## src/rtl/hdlc_mon_pkg.sv

```systemverilog
// Shared types and constants for the HDLC line monitor: FSM states,
// window patterns and readback select codes.
package hdlc_mon_pkg;

  typedef enum logic {
    HUNT = 1'b0,
    OPEN = 1'b1
  } state_e;

  localparam logic [7:0] FLAG_PAT  = 8'h7E;
  localparam logic [7:0] ABORT_PAT = 8'h7F;

  localparam logic [1:0] RD_FRAME_CNT   = 2'd0;
  localparam logic [1:0] RD_ERR_CNT     = 2'd1;
  localparam logic [1:0] RD_FRAME_BYTES = 2'd2;
  localparam logic [1:0] RD_STATUS      = 2'd3;

endpackage

```

## src/rtl/hdlc_mon_chan.sv

```systemverilog
// Single-channel HDLC line watcher: 8-bit window, flag/abort detection,
// destuffed bit counting, frame delimiting and saturating statistics.
module hdlc_mon_chan
  import hdlc_mon_pkg::*;
#(
  parameter int MAX_BYTES = 128,
  parameter int CNT_W     = 16
) (
  input  logic             i_clk,
  input  logic             i_rst_n,
  input  logic             i_line,
  input  logic             i_bit_en,
  input  logic             i_clr_cnt,
  output logic             o_flag_detect,
  output logic             o_abort_detect,
  output logic             o_frame_done,
  output logic             o_err_align,
  output logic             o_err_abort,
  output logic             o_err_overflow,
  output logic             o_idle,
  output logic             o_in_frame,
  output logic [CNT_W-1:0] o_frame_cnt,
  output logic [CNT_W-1:0] o_err_cnt,
  output logic [CNT_W-1:0] o_frame_bytes
);

  localparam int              BC_W      = $clog2(8*MAX_BYTES+8) + 1;
  localparam logic [BC_W-1:0] BC_LIMIT  = BC_W'(8*MAX_BYTES+8);
  localparam logic [BC_W-1:0] FLAG_BITS = BC_W'(7);

  logic [7:0]       r_window;
  logic [3:0]       r_ones;
  logic [BC_W-1:0]  r_bitcnt;
  state_e           r_state;
  logic [CNT_W-1:0] r_frame_cnt;
  logic [CNT_W-1:0] r_err_cnt;
  logic [CNT_W-1:0] r_frame_bytes;
  logic r_flag, r_abort, r_done, r_err_align, r_err_abort, r_err_ovf;
  logic r_idle, r_in_frame;

  logic [7:0]      w_window_next;
  logic [3:0]      w_ones_next;
  logic [BC_W-1:0] w_bitcnt_next;
  logic [BC_W-1:0] w_bitcnt_inc;
  logic [BC_W-1:0] w_data_bits;
  state_e          w_state_next;
  logic w_stuffed, w_flag, w_abort, w_done, w_err_align, w_err_abort, w_err_ovf;
  logic w_frame_inc, w_err_inc;

  always_comb begin
    w_window_next = r_window;
    w_ones_next   = r_ones;
    w_bitcnt_next = r_bitcnt;
    w_state_next  = r_state;
    w_stuffed     = 1'b0;
    w_flag        = 1'b0;
    w_abort       = 1'b0;
    w_done        = 1'b0;
    w_err_align   = 1'b0;
    w_err_abort   = 1'b0;
    w_err_ovf     = 1'b0;
    w_frame_inc   = 1'b0;
    w_err_inc     = 1'b0;
    w_bitcnt_inc  = r_bitcnt + BC_W'(1);
    // Bits counted since the opening flag include the closing flag's first seven
    w_data_bits   = r_bitcnt - FLAG_BITS;

    if (i_bit_en) begin
      w_window_next = {r_window[6:0], i_line};
      if (i_line) begin
        w_ones_next = (r_ones == 4'd15) ? r_ones : r_ones + 4'd1;
      end else begin
        w_ones_next = 4'd0;
      end
      w_stuffed = !i_line && (r_ones == 4'd5);

      if (w_window_next == FLAG_PAT) begin
        w_flag = 1'b1;
        if (r_state == OPEN && r_bitcnt > FLAG_BITS) begin
          if (w_data_bits[2:0] == 3'd0) begin
            w_done      = 1'b1;
            w_frame_inc = 1'b1;
          end else begin
            w_err_align = 1'b1;
            w_err_inc   = 1'b1;
          end
        end
        w_bitcnt_next = '0;
        w_state_next  = OPEN;
      end else if (w_window_next == ABORT_PAT) begin
        w_abort = 1'b1;
        if (r_state == OPEN && r_bitcnt > BC_W'(8)) begin
          w_err_abort = 1'b1;
          w_err_inc   = 1'b1;
        end
        w_state_next = HUNT;
      end else if (r_state == OPEN && !w_stuffed) begin
        w_bitcnt_next = w_bitcnt_inc;
        if (w_bitcnt_inc == BC_LIMIT) begin
          w_err_ovf    = 1'b1;
          w_err_inc    = 1'b1;
          w_state_next = HUNT;
        end
      end
    end
  end

  always_ff @(posedge i_clk) begin
    if (!i_rst_n) begin
      r_window      <= '0;
      r_ones        <= '0;
      r_bitcnt      <= '0;
      r_state       <= HUNT;
      r_frame_cnt   <= '0;
      r_err_cnt     <= '0;
      r_frame_bytes <= '0;
      r_flag        <= 1'b0;
      r_abort       <= 1'b0;
      r_done        <= 1'b0;
      r_err_align   <= 1'b0;
      r_err_abort   <= 1'b0;
      r_err_ovf     <= 1'b0;
      r_idle        <= 1'b0;
      r_in_frame    <= 1'b0;
    end else begin
      r_window    <= w_window_next;
      r_ones      <= w_ones_next;
      r_bitcnt    <= w_bitcnt_next;
      r_state     <= w_state_next;
      r_flag      <= w_flag;
      r_abort     <= w_abort;
      r_done      <= w_done;
      r_err_align <= w_err_align;
      r_err_abort <= w_err_abort;
      r_err_ovf   <= w_err_ovf;
      r_idle      <= (w_ones_next >= 4'd8);
      r_in_frame  <= (w_state_next == OPEN);
      if (w_done) begin
        r_frame_bytes <= CNT_W'(w_data_bits >> 3);
      end
      // Clear takes precedence over any increment in the same cycle
      if (i_clr_cnt) begin
        r_frame_cnt <= '0;
        r_err_cnt   <= '0;
      end else begin
        if (w_frame_inc && r_frame_cnt != '1) r_frame_cnt <= r_frame_cnt + CNT_W'(1);
        if (w_err_inc && r_err_cnt != '1)     r_err_cnt   <= r_err_cnt + CNT_W'(1);
      end
    end
  end

  assign o_flag_detect  = r_flag;
  assign o_abort_detect = r_abort;
  assign o_frame_done   = r_done;
  assign o_err_align    = r_err_align;
  assign o_err_abort    = r_err_abort;
  assign o_err_overflow = r_err_ovf;
  assign o_idle         = r_idle;
  assign o_in_frame     = r_in_frame;
  assign o_frame_cnt    = r_frame_cnt;
  assign o_err_cnt      = r_err_cnt;
  assign o_frame_bytes  = r_frame_bytes;

endmodule

```

## src/rtl/hdlc_line_monitor.sv

```systemverilog
// Multi-channel HDLC line monitor: one watcher per tapped line plus a
// registered statistics readback mux.
module hdlc_line_monitor
  import hdlc_mon_pkg::*;
#(
  parameter int CHANNELS  = 2,
  parameter int MAX_BYTES = 128,
  parameter int CNT_W     = 16
) (
  input  logic                i_clk,
  input  logic                i_rst_n,
  input  logic [CHANNELS-1:0] i_line,
  input  logic [CHANNELS-1:0] i_bit_en,
  input  logic                i_clr_cnt,
  input  logic [2:0]          i_rd_ch,
  input  logic [1:0]          i_rd_sel,
  output logic [CNT_W-1:0]    o_rd_data,
  output logic [CHANNELS-1:0] o_flag_detect,
  output logic [CHANNELS-1:0] o_abort_detect,
  output logic [CHANNELS-1:0] o_frame_done,
  output logic [CHANNELS-1:0] o_err_align,
  output logic [CHANNELS-1:0] o_err_abort,
  output logic [CHANNELS-1:0] o_err_overflow,
  output logic [CHANNELS-1:0] o_idle,
  output logic [CHANNELS-1:0] o_in_frame
);

  // Readback arrays span all eight selectable channels; absent ones read as zero
  logic [CNT_W-1:0] w_frame_cnt   [8];
  logic [CNT_W-1:0] w_err_cnt     [8];
  logic [CNT_W-1:0] w_frame_bytes [8];
  logic [7:0]       w_idle;
  logic [7:0]       w_in_frame;
  logic [CNT_W-1:0] w_rd_next;
  logic [CNT_W-1:0] r_rd_data;

  genvar gi;
  generate
    for (gi = 0; gi < 8; gi++) begin : g_ch
      if (gi < CHANNELS) begin : g_live
        hdlc_mon_chan #(
          .MAX_BYTES (MAX_BYTES),
          .CNT_W     (CNT_W)
        ) u_chan (
          .i_clk          (i_clk),
          .i_rst_n        (i_rst_n),
          .i_line         (i_line[gi]),
          .i_bit_en       (i_bit_en[gi]),
          .i_clr_cnt      (i_clr_cnt),
          .o_flag_detect  (o_flag_detect[gi]),
          .o_abort_detect (o_abort_detect[gi]),
          .o_frame_done   (o_frame_done[gi]),
          .o_err_align    (o_err_align[gi]),
          .o_err_abort    (o_err_abort[gi]),
          .o_err_overflow (o_err_overflow[gi]),
          .o_idle         (w_idle[gi]),
          .o_in_frame     (w_in_frame[gi]),
          .o_frame_cnt    (w_frame_cnt[gi]),
          .o_err_cnt      (w_err_cnt[gi]),
          .o_frame_bytes  (w_frame_bytes[gi])
        );
      end else begin : g_none
        assign w_frame_cnt[gi]   = '0;
        assign w_err_cnt[gi]     = '0;
        assign w_frame_bytes[gi] = '0;
        assign w_idle[gi]        = 1'b0;
        assign w_in_frame[gi]    = 1'b0;
      end
    end
  endgenerate

  assign o_idle     = w_idle[CHANNELS-1:0];
  assign o_in_frame = w_in_frame[CHANNELS-1:0];

  always_comb begin
    w_rd_next = '0;
    case (i_rd_sel)
      RD_FRAME_CNT:   w_rd_next = w_frame_cnt[i_rd_ch];
      RD_ERR_CNT:     w_rd_next = w_err_cnt[i_rd_ch];
      RD_FRAME_BYTES: w_rd_next = w_frame_bytes[i_rd_ch];
      RD_STATUS:      w_rd_next = {{(CNT_W-2){1'b0}}, w_in_frame[i_rd_ch], w_idle[i_rd_ch]};
      default:        w_rd_next = '0;
    endcase
  end

  always_ff @(posedge i_clk) begin
    if (!i_rst_n) begin
      r_rd_data <= '0;
    end else begin
      r_rd_data <= w_rd_next;
    end
  end

  assign o_rd_data = r_rd_data;

endmodule

```

## config.mk

```make
export PLATFORM = ihp-sg13g2
export DESIGN_NAME = hdlc_line_monitor
export DESIGN_NICKNAME = d
export VERILOG_FILES = /design/src/rtl/hdlc_mon_pkg.sv /design/src/rtl/hdlc_mon_chan.sv /design/src/rtl/hdlc_line_monitor.sv
export SDC_FILE = /design/constraint.sdc
export NUM_CORES = 1
export LEC_CHECK = 0
export BUFFER_PORTS_ARGS = -buffer_cell sg13g2_buf_2
export CAP_MARGIN = 0
export CORE_MARGIN = 17
export CORE_UTILIZATION = 59
export CTS_CLUSTER_DIAMETER = 150
export DETAILED_ROUTE_END_ITERATION = 8
export PLACE_DENSITY = 0.87
export SYNTH_ARGS = -nofsm -noshare
export SYNTH_HDL_FRONTEND = slang
export SYNTH_SLANG_ARGS = --single-unit
```

## constraint.sdc

```tcl
create_clock -name i_clk -period 2.45 [get_ports i_clk]
set_input_delay 0.3675 -clock i_clk [delete_from_list [all_inputs] [get_ports i_clk]]
set_output_delay 0.3675 -clock i_clk [all_outputs]
set_load 0.02 [all_outputs]
```

# --- After elaboration in Yosys (flattened, before gate mapping) ---
# Cells that the tools add are included.
classes:
  addsub: 10
  eq_ne: 19
  n_bitwise: 6
  magnitude_cmp: 8
  n_reduce_logical: 40
  mux: 62
op_table:
  columns: ["op", "count"]
  rows:
  - ["binary-select mux 16 bit (select 3 bit)", 3]
  - ["2-to-1 mux 16 bit", 6]
  - ["2-to-1 mux 12 bit", 6]
  - ["adder 16 x 1 -> 16 bit, second input constant", 4]
  - ["inequality test 16 bit, second input constant", 4]
  - ["case mux 16 bit (4 select lines)", 1]
  - ["2-to-1 mux 1 bit", 38]
  - ["== test 8 x 7 -> 1 bit, second input constant", 4]
  - ["adder 12 x 1 -> 12 bit, second input constant", 2]
  - ["== test 12 x 11 -> 1 bit, second input constant", 2]
  - ["greater-than comparator 12 x 3 -> 1 bit, second input constant", 2]
  - ["greater-than comparator 12 x 4 -> 1 bit, second input constant", 2]
  - ["2-to-1 mux 4 bit", 6]
  - ["subtractor 12 x 3 -> 12 bit, second input constant", 2]
  - ["AND reduction 3 bit", 6]
  - ["OR reduction 4 bit", 4]
  - ["greater-or-equal comparator 4 bit, second input constant", 3]
  - ["logical AND 1 bit", 12]
  - ["nonzero test 3 bit", 4]
  - ["adder 4 x 1 -> 4 bit, second input constant", 2]
  - ["== test 4 x 3 -> 1 bit, second input constant", 2]
  - ["== test 4 bit, second input constant", 2]
  - ["binary-select mux 1 bit (select 3 bit)", 2]
  - ["logical NOT 3 bit", 2]
  - ["12 further kinds", 24]
word_totals:
  ff_bits: 160
  in_bits: 12

# --- Logic depth before layout (Yosys ltp) ---
# Gate-level depths: netlist (run 1).
logic_depth:
  depth_word: 9
  ltp_mapped: 12
  mapped_depth_nobuf: 7

# --- Modules after synthesis ---
# From an unflattened synthesis (run 1), not the netlist that was laid out.
hier_totals:
  cells_unflattened: 992
  area_unflattened_um2: 16103.9
by_module_without_submodules:
  columns: ["mod", "instances", "area_each_um2", "seq_area_each_um2", "cells_each"]
  rows:
  - ["hdlc_mon_chan at g_ch[0].g_live.u_chan", 1, 6860.2, 3478.2, 430]
  - ["hdlc_mon_chan at g_ch[1].g_live.u_chan", 1, 6840.3, 3478.2, 425]
  - ["hdlc_line_monitor", 1, 2403.4, 783.8, 137]

# --- Worst setup path before layout (run 1) ---
# No wires, ideal clock.
synth_path:
  path_type: "register to register"
  startpoint: "register g_ch[1].g_live.u_chan.r_bitcnt[6]"
  endpoint: "register g_ch[1].g_live.u_chan.r_err_cnt[8]"
  arrival_ns: 1.595
  path_slack_ns: 0.737
  path_stages_with_launch: 11
  required_ns: 2.332
  setup_ns: 0.118
  cell_sequence: "dfrbpq_1 -> buf_16 -> and4_2 -> and4_1 -> buf_8 -> mux2_2 -> nand4_1 -> a221oi_1 -> buf_4 -> nand4_1 -> mux2_1"
synth_via:
  elab_chain_len: 8
  word_cells_on_any_way: 14
synth_rtl:
  columns: ["element", "line_no", "source"]
  rows:
  - ["start: declaration", "hdlc_mon_chan.sv:33", "logic [BC_W-1:0] r_bitcnt;"]
  - ["start signal: assignment", "hdlc_mon_chan.sv:128", "r_bitcnt <= w_bitcnt_next;"]
  - ["adder 12 x 1 -> 12 bit", "hdlc_mon_chan.sv:64", "w_bitcnt_inc = r_bitcnt + BC_W'(1);"]
  - ["== test 12 x 11 -> 1 bit", "hdlc_mon_chan.sv:99", "if (w_bitcnt_inc == BC_LIMIT) begin"]
  - ["2-to-1 mux 1 bit", "hdlc_mon_chan.sv:99", null]
  - ["2-to-1 mux 1 bit", "hdlc_mon_chan.sv:97", "end else if (r_state == OPEN && !w_stuffed) begin"]
  - ["2-to-1 mux 1 bit", "hdlc_mon_chan.sv:90", "end else if (w_window_next == ABORT_PAT) begin"]
  - ["2-to-1 mux 1 bit *", "hdlc_mon_chan.sv:77", "if (w_window_next == FLAG_PAT) begin"]
  - ["2-to-1 mux 1 bit *", "hdlc_mon_chan.sv:68", "if (i_bit_en) begin"]
  - ["logical AND 1 bit *", "hdlc_mon_chan.sv:147", "if (w_err_inc && r_err_cnt != '1) r_err_cnt <= r_err_cnt + CNT_W'(1);"]
  - ["end signal: assignment", "hdlc_mon_chan.sv:147", null]
  - ["end: declaration", "hdlc_mon_chan.sv:36", "logic [CNT_W-1:0] r_err_cnt;"]
# Mark *: on every way between the ends. The rest lies on a longest branch, timed or not.
# A chain may end at the register's enable or synchronous reset.

# --- Worst setup path in the final report (run 1) ---
layout_path:
  startpoint: "register g_ch[1].g_live.u_chan.r_bitcnt[2]"
  endpoint: "register g_ch[1].g_live.u_chan.r_err_cnt[9]"
# Same word-level chain as after synthesis.

==> results of run 1 <==
==> state kept, by name (all words and copies together), names as in the netlist, 6 cells and up <==
name                              flops
g_ch.g_live.u_chan.o_err_cnt         32
g_ch.g_live.u_chan.o_frame_bytes     18
g_ch.g_live.u_chan.o_frame_cnt       32
g_ch.g_live.u_chan.r_bitcnt          24
g_ch.g_live.u_chan.r_ones             6
g_ch.g_live.u_chan.r_window          14
o_rd_data                            16
==> cell usage after synthesis <==
cell type    n  area (um^2)
buf_2       14          127
tiehi        1         7.26
nand4_1     29          316
inv_1       35          191
or4_1        4         58.1
buf_1       85          617
nor3_1      26          236
o21ai_1     36          327
xor2_1      19          276
nor2_1     102          740
buf_16       3          136
dfrbpq_1   158         7740
a21oi_1     80          726
nand2_1     80          581
a21oi_2      1         14.5
nand3_1     47          426
and2_1      32          290
a21o_1      10          127
buf_4        2         29.0
mux4_1       4          152
mux2_1      38          689
and4_1      23          334
nor4_2       1         21.8
buf_8        8          189
and4_2       2         32.7
nand2b_1    28          254
nor3_2       2         32.7
nor4_1       4         43.5
nor2b_1     16          145
mux2_2       2         39.9
xnor2_1     18          261
nand3b_1     6         76.2
and3_2       1         12.7
and3_1      19          241
a221oi_1    15          218
a22oi_1     21          228
or3_1        7         88.9
or2_1        8         72.6
==> kinds of logic after synthesis <==
kind of cell	count (synthesis)	share of synthesized area, %
and+or+nand+nor	437	24.9
buffers and inverters	147	8.00
xor gates and xnor gates	37	3.34
AOI/OAI and AO/OA	163	10.2
muxes	44	5.48
other	1	0.0451
DFF	158	48.1
==> routing by layer <==
layer / up-vias / GRT usage (%) / share of wire, %
Metal1: 3750 / - / -
Metal2: 3206 / 25.0 / 54
Metal3: 242 / 13.9 / 41
Metal4: 4 / 0.502 / 5.0
Metal5: - / 0 / 0.043
==> critical path, cell delays in order, from the launching register on <==
cell and delay (ps):
dfrbpq_1 240, and3_1 250, nand4_1 230, mux2_2 200, nand4_1 240, a221oi_1 430, buf_1 220, nand3_1 150
mux2_1 170
==> area by class of cell <==
class                           count  area, um^2
Clock inverter                      2        10.9
Multi-Input combinational cell    681        7060
Tie cell                          158        1150
Inverter                           35         191
Timing Repair Buffer              108         862
Clock buffer                       49        1500
Sequential cell                   158        7740
Fill cell                        1238        8240
==> through the flow <==
step / total power, mW / hold slack (ps) / util (%) / instances
4_1_cts: 6.45 / 187 / 69.2 / 1191
2_1_floorplan: 3.64 / 277 / - / 1144
3_5_place_dp: 3.67 / 295 / 63.5 / 1140
3_3_place_gp: 3.67 / 292 / 63.5 / 1140
6_report: 6.44 / 204 / 69.2 / 1191
5_1_grt: 6.60 / 183 / 69.2 / 1191
==> power groups by stage <==
stage	combinational [mW]	clock (mW)	sequential, mW
after floorplan	0.101	0	3.54
after global placement	0.131	0	3.54
after detailed placement	0.132	0	3.54
after CTS	0.133	2.81	3.51
after global routing	0.156	2.93	3.51
final	0.139	2.79	3.51
==> path summary, 6_finish.rpt <==
check                                                             end  cells past startpoint                                      startpoint  slack, ps
setup / recovery      g_ch[1].g_live.u_chan.o_err_cnt[9]$_SDFFE_PP0P_                      8  g_ch[1].g_live.u_chan.r_bitcnt[2]$_SDFFE_PN0P_        190
hold / removal    g_ch[1].g_live.u_chan.o_frame_bytes[1]$_SDFFE_PN0P_                      2                                         i_rst_n        200
hold reg to reg        g_ch[1].g_live.u_chan.r_window[6]$_SDFFE_PN0P_                      2  g_ch[1].g_live.u_chan.r_window[6]$_SDFFE_PN0P_        300
setup reg to reg      g_ch[1].g_live.u_chan.o_err_cnt[9]$_SDFFE_PP0P_                      8  g_ch[1].g_live.u_chan.r_bitcnt[2]$_SDFFE_PN0P_        190
==> results.tsv, run 1 <==
stage	metric	value	unit
place	dp_slack	333	ps
timing	tns	0	ps
timing	min_period	2260	ps
global_route	grt_pass1_vias	7006	
die	tap_cells	0	
synthesis	synth.distinct_cells	38	
timing	setup-violations-final	0	
timing	max_slew.worst_pin.slew	457	ps
outcome	status	finished with violations	
clocking	ctsResizeCount	0	
routing	drc	0	
critical_path	start_kind	flip-flop	
synthesis	ys_ff_latch	158	
final_layout	drive_above_1_share	8.48	%
pwr	cellPowerDensity	348	nW/um^2
routing	wl_metal4	1400	um
synthesis	syn_area	16100	um^2
job	drv_cap	0	
clocking	hold_buffers	0	
pwr	p_int	5.48	mW
pwr	p_clk_share	43.3	%
pwr	seqPwrFrac	54.5	%
routing	wl_per_cell	23.4	um
place	place_congestion	0.499	
routing	ant_nets	0	
routing	vias	7202	
final_layout	stdcell_area	18500	um^2
place	placed_area	17000	um^2
place	post-dp-hpwl	20800	um
synthesis	yosysSeqAreaShare	48.1	%
clocking	ctsRootBufferMaster	buf_8	
clocking	clk_pin_slew_worst_paths	30	ps
timing	drv_fanout	1	
timing	fmax	442	MHz
pwr	p_sw	0.952	mW
final_layout	diodes	0	
outcome	violations	fanout limit	
critical_path	critical_path_class	reg -> reg	
routing	drt-initial-drc-count	447	
timing	hold_violations	0	
clocking	htree_levels	5	
synthesis	syn_inst	987	
routing	drt_pass1_iterations	5	
clocking	cts.sinks	158	
global_route	antenna_found_initial	0	
final_layout	layout_common_cells	dfrbpq_1 (158), tiehi (158), nor2_1 (102)	
clocking	cts_buffer_depth	3	
routing	wl_metal3	11500	um
die	fp-row-count	43	
critical_path	cp.arrival	2510	ps
routing	metal2_length	15000	um
timing	fin_crit_sh	92.3	%
die	core	26800	um^2
worst_hold_path	hp-class	in -> reg	
die	start_util	60.2	%
global_route	grt_pass1_wl	44500	um
global_route	grt_max_degree	17	
critical_path	end_kind	flip-flop	
routing	finalWirelength	27900	um
synthesis	synth_warnings	1	
die	die_width	199	um
routing	viasPerCell	6.05	
timing	slew-limit-headroom	81.8	%
global_route	grt_overflow_total	0	
timing	setup_ws	190	ps
timing	finClkSkew	5.59	ps
clocking	cts_buffers	49	
global_route	grt_usage	9.52	%
pwr	leakagePower	622	nW
critical_path	worstPathRequired	2700	ps
timing	slew_violations	0	
die	die-area	39700	um^2
final_layout	fin_nets	1203	
die	die_height	199	um
critical_path	crit_fanout	8	
place	io_buffers	43	
clocking	postCtsSetupBuffers	0	
clocking	clock_latency	370	ps
synthesis	syn_area_per_cell	16.3	um^2
pwr	sw_frac_of_total	14.8	%
pwr	ir_drop	3.70	mV
die	io_pins	44	
final_layout	syn2layout_area_growth	15.0	%
clocking	cts_tree	done	
timing	rsz0062_at_grt	false	
pwr	p_comb_share	2.2	%
Note: power is estimated with default switching activity, not from simulation.
==> run 2: changes to the inputs <==
- CORE_UTILIZATION: 59 -> 40
- PLACE_DENSITY: 0.87 -> 0.64
==> run 2 against run 1 <==
Net effect: the run still ends with fanout limit unresolved; sequential power hardly changed; count of clock-buffer cells in the layout stayed put; clock power hardly changed; register-to-register slack better by 99 ps; global-route usage is 2.6 points lower; critical path depth stayed put; sequential share of layout area hardly changed; clock skew is 5.3 ps higher; die area is 39% higher; critical endpoint is now g_ch[1].g_live.u_chan.o_err_cnt[6]$_SDFFE_PP0P_; highest routed layer unchanged.
==> results.tsv, run 2 (synthesis gave the netlist of run 1 again) <==
stage	metric	value	unit	change
outcome	status	finished with violations		
outcome	violations	fanout limit		
routing	viasPerCell	5.85		-3.3%
die	tap_cells	0		unchanged
routing	finalWirelength	28200	um	+1.3%
final_layout	syn2layout_area_growth	15.1	%	about the same
global_route	grt_max_degree	17		unchanged
critical_path	critical_path_class	reg -> reg		
pwr	leakagePower	1380	nW	+120%
final_layout	final_util	47.1	%	-22 points
routing	drt_pass1_iterations	4		-1
routing	ant_nets	0		unchanged
global_route	grt_pass1_vias	7085		+1.1%
critical_path	start_kind	flip-flop		
place	place_congestion	0.469		-6.1%
job	drv_cap	0		unchanged
critical_path	worstPathRequired	2710	ps	about the same
final_layout	fin_nets	1204		+0.083%
final_layout	drive_above_1_share	8.56	%	+0.077 points
critical_path	cp.arrival	2420	ps	-90 ps
clocking	cts_tree	done		
die	die-area	55000	um^2	+39%
place	post-dp-hpwl	21400	um	+2.9%
global_route	grt_overflow_total	0		unchanged
pwr	sw_frac_of_total	15.0	%	+0.23 points
routing	wl_per_cell	23.7	um	+1.2%
global_route	grt_usage	6.90	%	-2.6 points
die	die_height	235	um	+18%
place	io_buffers	43		unchanged
critical_path	crit_family	simple AND/OR/NAND/NOR gates		
pwr	cellPowerDensity	348	nW/um^2	+0.21%
routing	vias	6969		-3.2%
critical_path	end_kind	flip-flop		
pwr	ir_drop	5.42	mV	+46%
timing	fmax	463	MHz	+4.6%
clocking	cts_buffers	49		unchanged
routing	drt-initial-drc-count	392		-12%
timing	min_period	2160	ps	-98.5 ps
critical_path	max_stage_delay	400	ps	-30 ps
die	core	39300	um^2	+47%
critical_path	crit_fanout	8		unchanged
clocking	ctsRootBufferMaster	buf_8		
pwr	p_int	5.48	mW	about the same
die	io_pins	44		unchanged
clocking	clock_latency	370	ps	about the same
pwr	seqPwrFrac	54.4	%	about the same
routing	drc	0		unchanged
final_layout	layout_common_cells	dfrbpq_1 (158), tiehi (158), nor2_1 (102)		
die	fp-row-count	52		+21%
pwr	p_sw	0.969	mW	+1.8%
die	die_width	235	um	+18%
global_route	grt_pass1_wl	44800	um	+0.79%
timing	setup-violations-final	0		unchanged
critical_path	cpMostUsedCell	nand4_1		
timing	drv_fanout	1		unchanged
critical_path	worst-path-buf-inv	1		unchanged
timing	finClkSkew	10.9	ps	+5.29 ps
timing	slew_violations	0		unchanged
critical_path	crit_path_cell_trace	and3_1 -> nand4_1 -> mux2_2 -> nand4_1 -> a221oi_1 -> buf_1 -> nand3_1 -> mux2_1		
final_layout	diodes	0		unchanged
timing	fin_crit_sh	88.2	%	-4.0 points
timing	max_slew.worst_pin.slew	446	ps	-10.2 ps
worst_hold_path	hp-class	in -> reg		
critical_path	slowest_stage	a221oi_1		
clocking	ctsResizeCount	0		unchanged
pwr	p_clk_share	43.5	%	+0.2 points
timing	hold_violations	0		unchanged
clocking	postCtsSetupBuffers	0		unchanged
pwr	p_comb_share	2.2	%	about the same
timing	rsz0062_at_grt	false		
timing	tns	0	ps	unchanged
clocking	cts_buffer_depth	3		unchanged
clocking	clk_pin_slew_worst_paths	30	ps	about the same
timing	slew-limit-headroom	82.2	%	+0.41 points
die	start_util	40.9	%	-19 points
clocking	cts.sinks	158		unchanged
clocking	hold_buffers	0		unchanged
global_route	antenna_found_initial	0		unchanged
clocking	htree_levels	5		unchanged
[run 2: per-layer routing]
metal | global-route usage (%) | vias to the layer above | wire, um
Metal5 | 0 | - | 1
Metal4 | 0.142 | 2 | 736
Metal3 | 10.9 | 94 | 12300
Metal2 | 17.3 | 3106 | 15200
Metal1 | - | 3767 | -
[run 2: final timing paths]
check	from	to	slack (ps)	depth (start not counted)
setup / recovery	g_ch[1].g_live.u_chan.r_bitcnt[1]$_SDFFE_PN0P_	g_ch[1].g_live.u_chan.o_err_cnt[6]$_SDFFE_PP0P_	290	8
hold / removal	i_rst_n	g_ch[1].g_live.u_chan.o_frame_bytes[7]$_SDFFE_PN0P_	210	2
setup reg to reg	g_ch[1].g_live.u_chan.r_bitcnt[1]$_SDFFE_PN0P_	g_ch[1].g_live.u_chan.o_err_cnt[6]$_SDFFE_PP0P_	290	8
hold reg to reg	g_ch[0].g_live.u_chan.r_window[6]$_SDFFE_PN0P_	g_ch[0].g_live.u_chan.r_window[6]$_SDFFE_PN0P_	300	2
[run 2: stage by stage]
step	total power [mW]	instances	cell area (um^2)	setup WS [ps]	hold WS, ps
2_1_floorplan	3.64	1144	17200	737	277
3_3_place_gp	3.67	1141	17000	347	291
3_5_place_dp	3.67	1141	17000	287	295
4_1_cts	6.49	1192	18500	287	197
5_1_grt	6.62	1192	18500	80.4	204
6_report	6.45	1192	18500	288	214
[run 2: final cells by class]
type                       count  area, um^2
clock inverter                 2        10.9
fill                        2336       20800
timing repair buffer         109         876
sequential                   158        7740
tie                          158        1150
inverter                      35         191
multi-input combinational    681        7060
clock buffer                  49        1500
[run 2: power by group through the flow]
stage	clock, mW	sequential [mW]	combinational (mW)
floorplan	0	3.54	0.101
global placement	0	3.54	0.136
detailed placement	0	3.54	0.136
CTS	2.84	3.51	0.136
global route	2.95	3.51	0.158
finish	2.81	3.51	0.139
